===== src/rtl/div_pkg.sv =====
// Shared types and defaults for the programmable clock divider controller.
package div_pkg;

   // Default half-period counter width; max divide ratio is 2*2^DEF_CNT_W.
   localparam int DEF_CNT_W = 8;

   // Half-period code loaded at reset (1 -> divide-by-4).
   localparam int DEF_HALF = 1;

   // Controller sequencing states.
   typedef enum logic [1:0] {
      IDLE     = 2'd0,
      RUN      = 2'd1,
      STOPPING = 2'd2
   } div_state_t;

endpackage


===== src/rtl/div_core.sv =====
// Divider datapath: half-period counter plus the clock_output toggle flop.
// 'clear' forces the output low and the counter to zero; it wins over 'run'.
// 'rise' is a registered pulse coinciding with the 0->1 edge of clock_output.
// 'fall' is a combinational strobe that is high in the cycle whose closing
// edge takes clock_output 1->0, so the controller can swap ratios on it.
module div_core
   import div_pkg::*;
#(
   parameter int CNT_W = DEF_CNT_W
) (
   input  logic             clock_input,
   input  logic             reset,
   input  logic             run,
   input  logic             clear,
   input  logic [CNT_W-1:0] half,
   output logic             clock_output,
   output logic             rise,
   output logic             fall
);

   logic [CNT_W-1:0] cnt;
   logic             at_end;

   // Current phase ends when the counter reaches the half-period code.
   // Equality compare only, so half = all-ones never wraps the counter.
   assign at_end = (cnt == half);

   // Boundary strobe: the coming edge ends a high phase.
   assign fall = run && !clear && at_end && clock_output;

   // Counter, toggle flop and rise pulse.
   // NOTE: sequential state uses non-blocking assignments only, so every flop
   // samples pre-edge values regardless of statement order.
   always_ff @(posedge clock_input or negedge reset) begin
      if (!reset) begin
         cnt          <= '0;
         clock_output <= 1'b0;
         rise         <= 1'b0;
      end else if (clear) begin
         cnt          <= '0;
         clock_output <= 1'b0;
         rise         <= 1'b0;
      end else if (run) begin
         rise <= at_end && !clock_output;
         if (at_end) begin
            cnt          <= '0;
            clock_output <= !clock_output;
         end else begin
            cnt <= cnt + CNT_W'(1);
         end
      end else begin
         rise <= 1'b0;
      end
   end

endmodule


===== src/rtl/div_ctrl.sv =====
// Run-time controller for the programmable clock divider.
// Sequences start/stop of the divided clock and takes divide-ratio updates
// over a valid/ready handshake. Ratio changes and stops only land on period
// boundaries (the 1->0 edge of clock_output), so no runt phase is produced.
module div_ctrl
   import div_pkg::*;
#(
   parameter int CNT_W        = DEF_CNT_W,
   parameter int DEFAULT_HALF = DEF_HALF
) (
   input  logic             clock_input,
   input  logic             reset,
   input  logic             enable,
   input  logic             cfg_valid,
   input  logic [CNT_W-1:0] cfg_half,
   output logic             cfg_ready,
   output logic             clock_output,
   output logic             tick,
   output logic             busy,
   output logic             pending
);

   div_state_t       state;
   logic [CNT_W-1:0] active_half;
   logic [CNT_W-1:0] staged_half;
   logic             core_run;
   logic             core_clear;
   logic             core_fall;
   logic             accept;
   logic             apply_staged;

   // Handshake transfer this cycle.
   assign accept = cfg_valid && cfg_ready;

   // A staged ratio lands on the next high-to-low boundary, or straight away
   // if the divider already stopped with the clock low (no boundary pending).
   assign apply_staged = pending && (core_fall || (state == IDLE));

   // Decide whether the core counts or is held cleared this cycle.
   // NOTE: both outputs get a default before the case so no latch is inferred.
   always_comb begin
      core_run   = 1'b0;
      core_clear = 1'b0;
      unique case (state)
         IDLE: core_clear = 1'b1;
         // Keep counting while enabled, or while finishing a high phase;
         // a stop requested during a low phase clears immediately.
         RUN: begin
            if (enable || clock_output) core_run = 1'b1;
            else                        core_clear = 1'b1;
         end
         STOPPING: core_run = 1'b1;
         default:  core_clear = 1'b1;
      endcase
   end

   div_core #(
      .CNT_W (CNT_W)
   ) u_core (
      .clock_input  (clock_input),
      .reset        (reset),
      .run          (core_run),
      .clear        (core_clear),
      .half         (active_half),
      .clock_output (clock_output),
      .rise         (tick),
      .fall         (core_fall)
   );

   // FSM, ratio registers and registered status outputs.
   always_ff @(posedge clock_input or negedge reset) begin
      if (!reset) begin
         state       <= IDLE;
         busy        <= 1'b0;
         pending     <= 1'b0;
         cfg_ready   <= 1'b1;
         active_half <= CNT_W'(DEFAULT_HALF);
         staged_half <= '0;
      end else begin
         unique case (state)
            IDLE: begin
               if (enable) begin
                  state <= RUN;
                  busy  <= 1'b1;
               end
            end
            RUN: begin
               if (!enable) begin
                  // Low phase (or high phase ending right now): stop at once.
                  if (!clock_output || core_fall) begin
                     state <= IDLE;
                     busy  <= 1'b0;
                  end else begin
                     state <= STOPPING;
                  end
               end
            end
            // enable is ignored here; it is looked at again from IDLE.
            STOPPING: begin
               if (core_fall) begin
                  state <= IDLE;
                  busy  <= 1'b0;
               end
            end
            default: begin
               state <= IDLE;
               busy  <= 1'b0;
            end
         endcase

         // Ratio update. accept needs pending=0, so it never collides with
         // apply_staged; an accept on a boundary cycle waits for the next one.
         if (apply_staged) begin
            active_half <= staged_half;
            pending     <= 1'b0;
            cfg_ready   <= 1'b1;
         end else if (accept) begin
            if (state == IDLE) begin
               active_half <= cfg_half;
            end else begin
               staged_half <= cfg_half;
               pending     <= 1'b1;
               cfg_ready   <= 1'b0;
            end
         end
      end
   end

endmodule

===== config.mk =====
export PLATFORM = asap7
export DESIGN_NAME = div_ctrl
export DESIGN_NICKNAME = d
export VERILOG_FILES = /design/src/rtl/div_pkg.sv /design/src/rtl/div_core.sv /design/src/rtl/div_ctrl.sv
export SDC_FILE = /design/constraint.sdc
export NUM_CORES = 1
export LEC_CHECK = 0
export ABC_AREA = 1
export BUFFER_PORTS_ARGS = -buffer_cell BUFx2_ASAP7_75t_R
export CORE_MARGIN = 1
export CORE_UTILIZATION = 56
export CORNER = BC
export CTS_BUF_LIST = BUFx8_ASAP7_75t_R
export CTS_CLUSTER_SIZE = 16
export DETAILED_ROUTE_END_ITERATION = 10
export PLACE_DENSITY_LB_ADDON = 0.25
export SYNTH_ARGS = -nofsm -noshare
export SYNTH_HDL_FRONTEND = slang
export SYNTH_SLANG_ARGS = --single-unit

===== constraint.sdc =====
# times in ps, capacitances in fF
create_clock -name clock_input -period 220 [get_ports clock_input]
set_input_delay 44 -clock clock_input [delete_from_list [all_inputs] [get_ports clock_input]]
set_output_delay 44 -clock clock_input [all_outputs]
set_load 1 [all_outputs]

==> flow_metrics.tcl <==
set metrics [dict create \
    run_status "complete, no violations" \
    ys.flop_type "DFFASRHQNx1" \
    ys_ff_latch 31 \
    syn_inst 220 \
    fmax_mhz 4810 \
    multi_input_comb_area_sq_um 16.4 \
    htreeDepth 2 \
    yosys-top-cells-count "NAND2x1, DFFASRHQNx1, INVx1" \
    vias 1823 \
    diodes 0 \
    swShare_pct 29.3 \
    combPwrFrac_pct 10.0 \
    fin_util_pct 69.7 \
    drive_gt1_share_pct 21.9 \
    cp-end-kind "flop" \
    grt_pass1_vias 1806 \
    worstMarginPinSlew_ps 70.9 \
    yosys_warnings 1 \
    period_minus_slack_ps 208 \
    vdd_drop_max_mv 2.99 \
    arrival_ps 230 \
    wl_m3_um 239 \
    grt_max_degree 19 \
    clock_sinks 31 \
    hold_path_class "input port to asynchronous set/reset pin" \
    report.final.hold_viol_count 0 \
    die_w_um 9.34 \
    clock_skew_ps 1.77 \
    finalCritPeriodShare_pct 94.6 \
    area_delta_synth_final_pct 18.3 \
    pwr_density_cell_mw_per_mm2 10300 \
    worstReg2RegStart "state[1]" \
    post_cts_resized 0 \
    start_util_pct 58.9 \
    port_buffers 16 \
    postCtsSetupBuffers 0 \
    core_sq_um 51.2 \
    cts_buffer_depth 2 \
    leakage_nw 18.9 \
    firstDrtPassIters 2 \
    cts-root-buf "BUFx8" \
    grt.overflow.total 0 \
    grtUsageTotal_pct 6.96 \
    critPathLaunchType "flop" \
    hpwlAfterDp_um 357 \
    setup_viol 0 \
    wl_m4_um 30 \
    yosys.area.top_type "DFFASRHQNx1" \
    detail_route.wl_per_cell_um 1.36 \
    dieHeight_um 9.34 \
    p_switching_mw 0.108 \
    maxCapViolCount 0 \
    avgSynthCellArea_sq_um 0.137 \
    clk_pin_slew_worst_paths_ps 11 \
    r2r.worst_path.cells 11 \
    synthTopCellsByArea "DFFASRHQNx1, NAND2x1, OAI21x1" \
    report.final.slew_viol_count 0 \
    finalWirelength_um 449 \
    dr.max_layer_used "M5" \
    ant_nets 0 \
    synth-async-reset-ratio_pct 100 \
    seqCellArea_sq_um 11.8 \
    synth_top_area_share_pct 39.0 \
    drc 0 \
    seq_area_frac_synth_pct 39.0 \
    clock_power_share_pct 56.3 \
    netlist_area_sq_um 30.1 \
    r2r-end "active_half[4]" \
    cts_buffers 5 \
    m2_length_um 163 \
    max_slew_margin_pct 77.9 \
    r2r_slack_ps 12 \
    grt_pass1_wl_um 774 \
    setup-tns-final_ps 0 \
    routed_via_density 5.51 \
    rsz0062_at_grt "false" \
    pin_count 17 \
    gp_congestion 0.538 \
    intPower_mw 0.260 \
    clk_latency_ps 36 \
    dieArea_sq_um 87.1 \
    p_seq_share_pct 33.7 \
    row_count 26 \
    path_max_fanout 8 \
    crit_type "flop to flop" \
    yosysMostFrequentCell "NAND2x1" \
    cts_tree "built" \
    cp.required_ps 242 \
    fin_nets 290 \
    drtIter0Drc 26 \
    holdBufCountCts 0 \
    ys_types 24 \
    fill_cells 300 \
]
[routing by layer]
layer	vias up	GRT usage, %
M7	-	0
M6	0	0
M5	0	2.64
M4	15	2.25
M3	63	14.5
M2	1002	14.5
M1	743	-
[worst max-delay path, cell delays in order (launching register included)]
cell and delay [ps]:
DFFASRHQNx1 50, INVx2 10, NOR2x1 10, OAI21x1 13
NAND2x2 13, NAND2x1 14, INVx2 12, AOI21x1 15
BUFx3 24, OAI21x1 12, NAND2x1 9, NAND2x1 9
[worst max-delay path by stage]
stage                   from              to  cells past startpoint
2_1_floorplan  u_core.cnt[1]  active_half[0]                      9
3_3_place_gp        state[1]  active_half[4]                     11
3_5_place_dp        state[1]  active_half[4]                     11
4_1_cts             state[1]  active_half[4]                     11
5_1_grt             state[1]  active_half[4]                     11
6_report            state[1]  active_half[4]                     11
[power groups by stage]
stage                     Combinational, mW  Sequential (mW)  Clock (mW)
after CTS                            0.0369            0.124       0.209
after detailed placement             0.0368            0.127           0
after floorplan                      0.0221            0.127           0
after global routing                 0.0390            0.124       0.215
final                                0.0368            0.124       0.207
after global placement               0.0365            0.127           0
[flip-flops by register name (all words and copies together), names as in the netlist]
| name | flops |
|---|---|
| active_half | 8 |
| staged_half | 8 |
| u_core.cnt | 8 |
| state | 2 |
| busy | 1 |
| cfg_ready | 1 |
| pending | 1 |
| u_core.clock_output | 1 |
| u_core.rise | 1 |
[cell type report]
type,instances,share of cell area [%]
tie cells,31,3.80
inverters,33,4.21
clock buffers,6,2.94
clock inverters,2,0.368
well taps,52,4.25
repair buffers,25,5.48
flip-flops and latches,31,33.0
multi-input cells,151,46.0
[cell usage in the layout (no fill, tap or decap), drive strengths merged]
master and n:
NOR2 13, OAI21 20, NAND2 67, TIEHI 31
AOI21 4, AND3 9, OA21 1, AOI22 1
BUF 31, OR4 1, AO21 4, NAND3 8
AND2 5, INV 35, XOR2 9, DFFASRHQN 31
XNOR2 8, OR2 1
[logic make-up (layout without fill, tap and decap cells)]
logic type | after synthesis | in the layout | share of synthesized area [%]
xor gates and xnor gates | 17 | 17 | 9.43
other | 1 | 31 | 0.145
DFF | 31 | 31 | 39.0
and+or+nand+nor | 104 | 104 | 33.7
AOI/OAI and AO/OA | 30 | 30 | 11.3
buffers and inverters | 37 | 66 | 6.43
[metrics by stage]
| step | instance area, sq um | setup WS, ps | std cells | hold WS, ps | power [mW] |
|---|---|---|---|---|---|
| 6_report | 35.7 | 11.9 | 331 | 12.6 | 0.368 |
| 5_1_grt | 35.7 | 2.06 | 331 | 13.2 | 0.378 |
| 3_5_place_dp | 34.5 | 14.0 | 323 | 46.4 | 0.164 |
| 2_1_floorplan | 31.4 | 3.67 | 250 | 18.2 | 0.149 |
| 4_1_cts | 35.7 | 12.6 | 331 | 12.9 | 0.370 |
| 3_3_place_gp | 34.5 | 17.5 | 323 | 44.7 | 0.163 |
(Power assumes the default switching activity.)
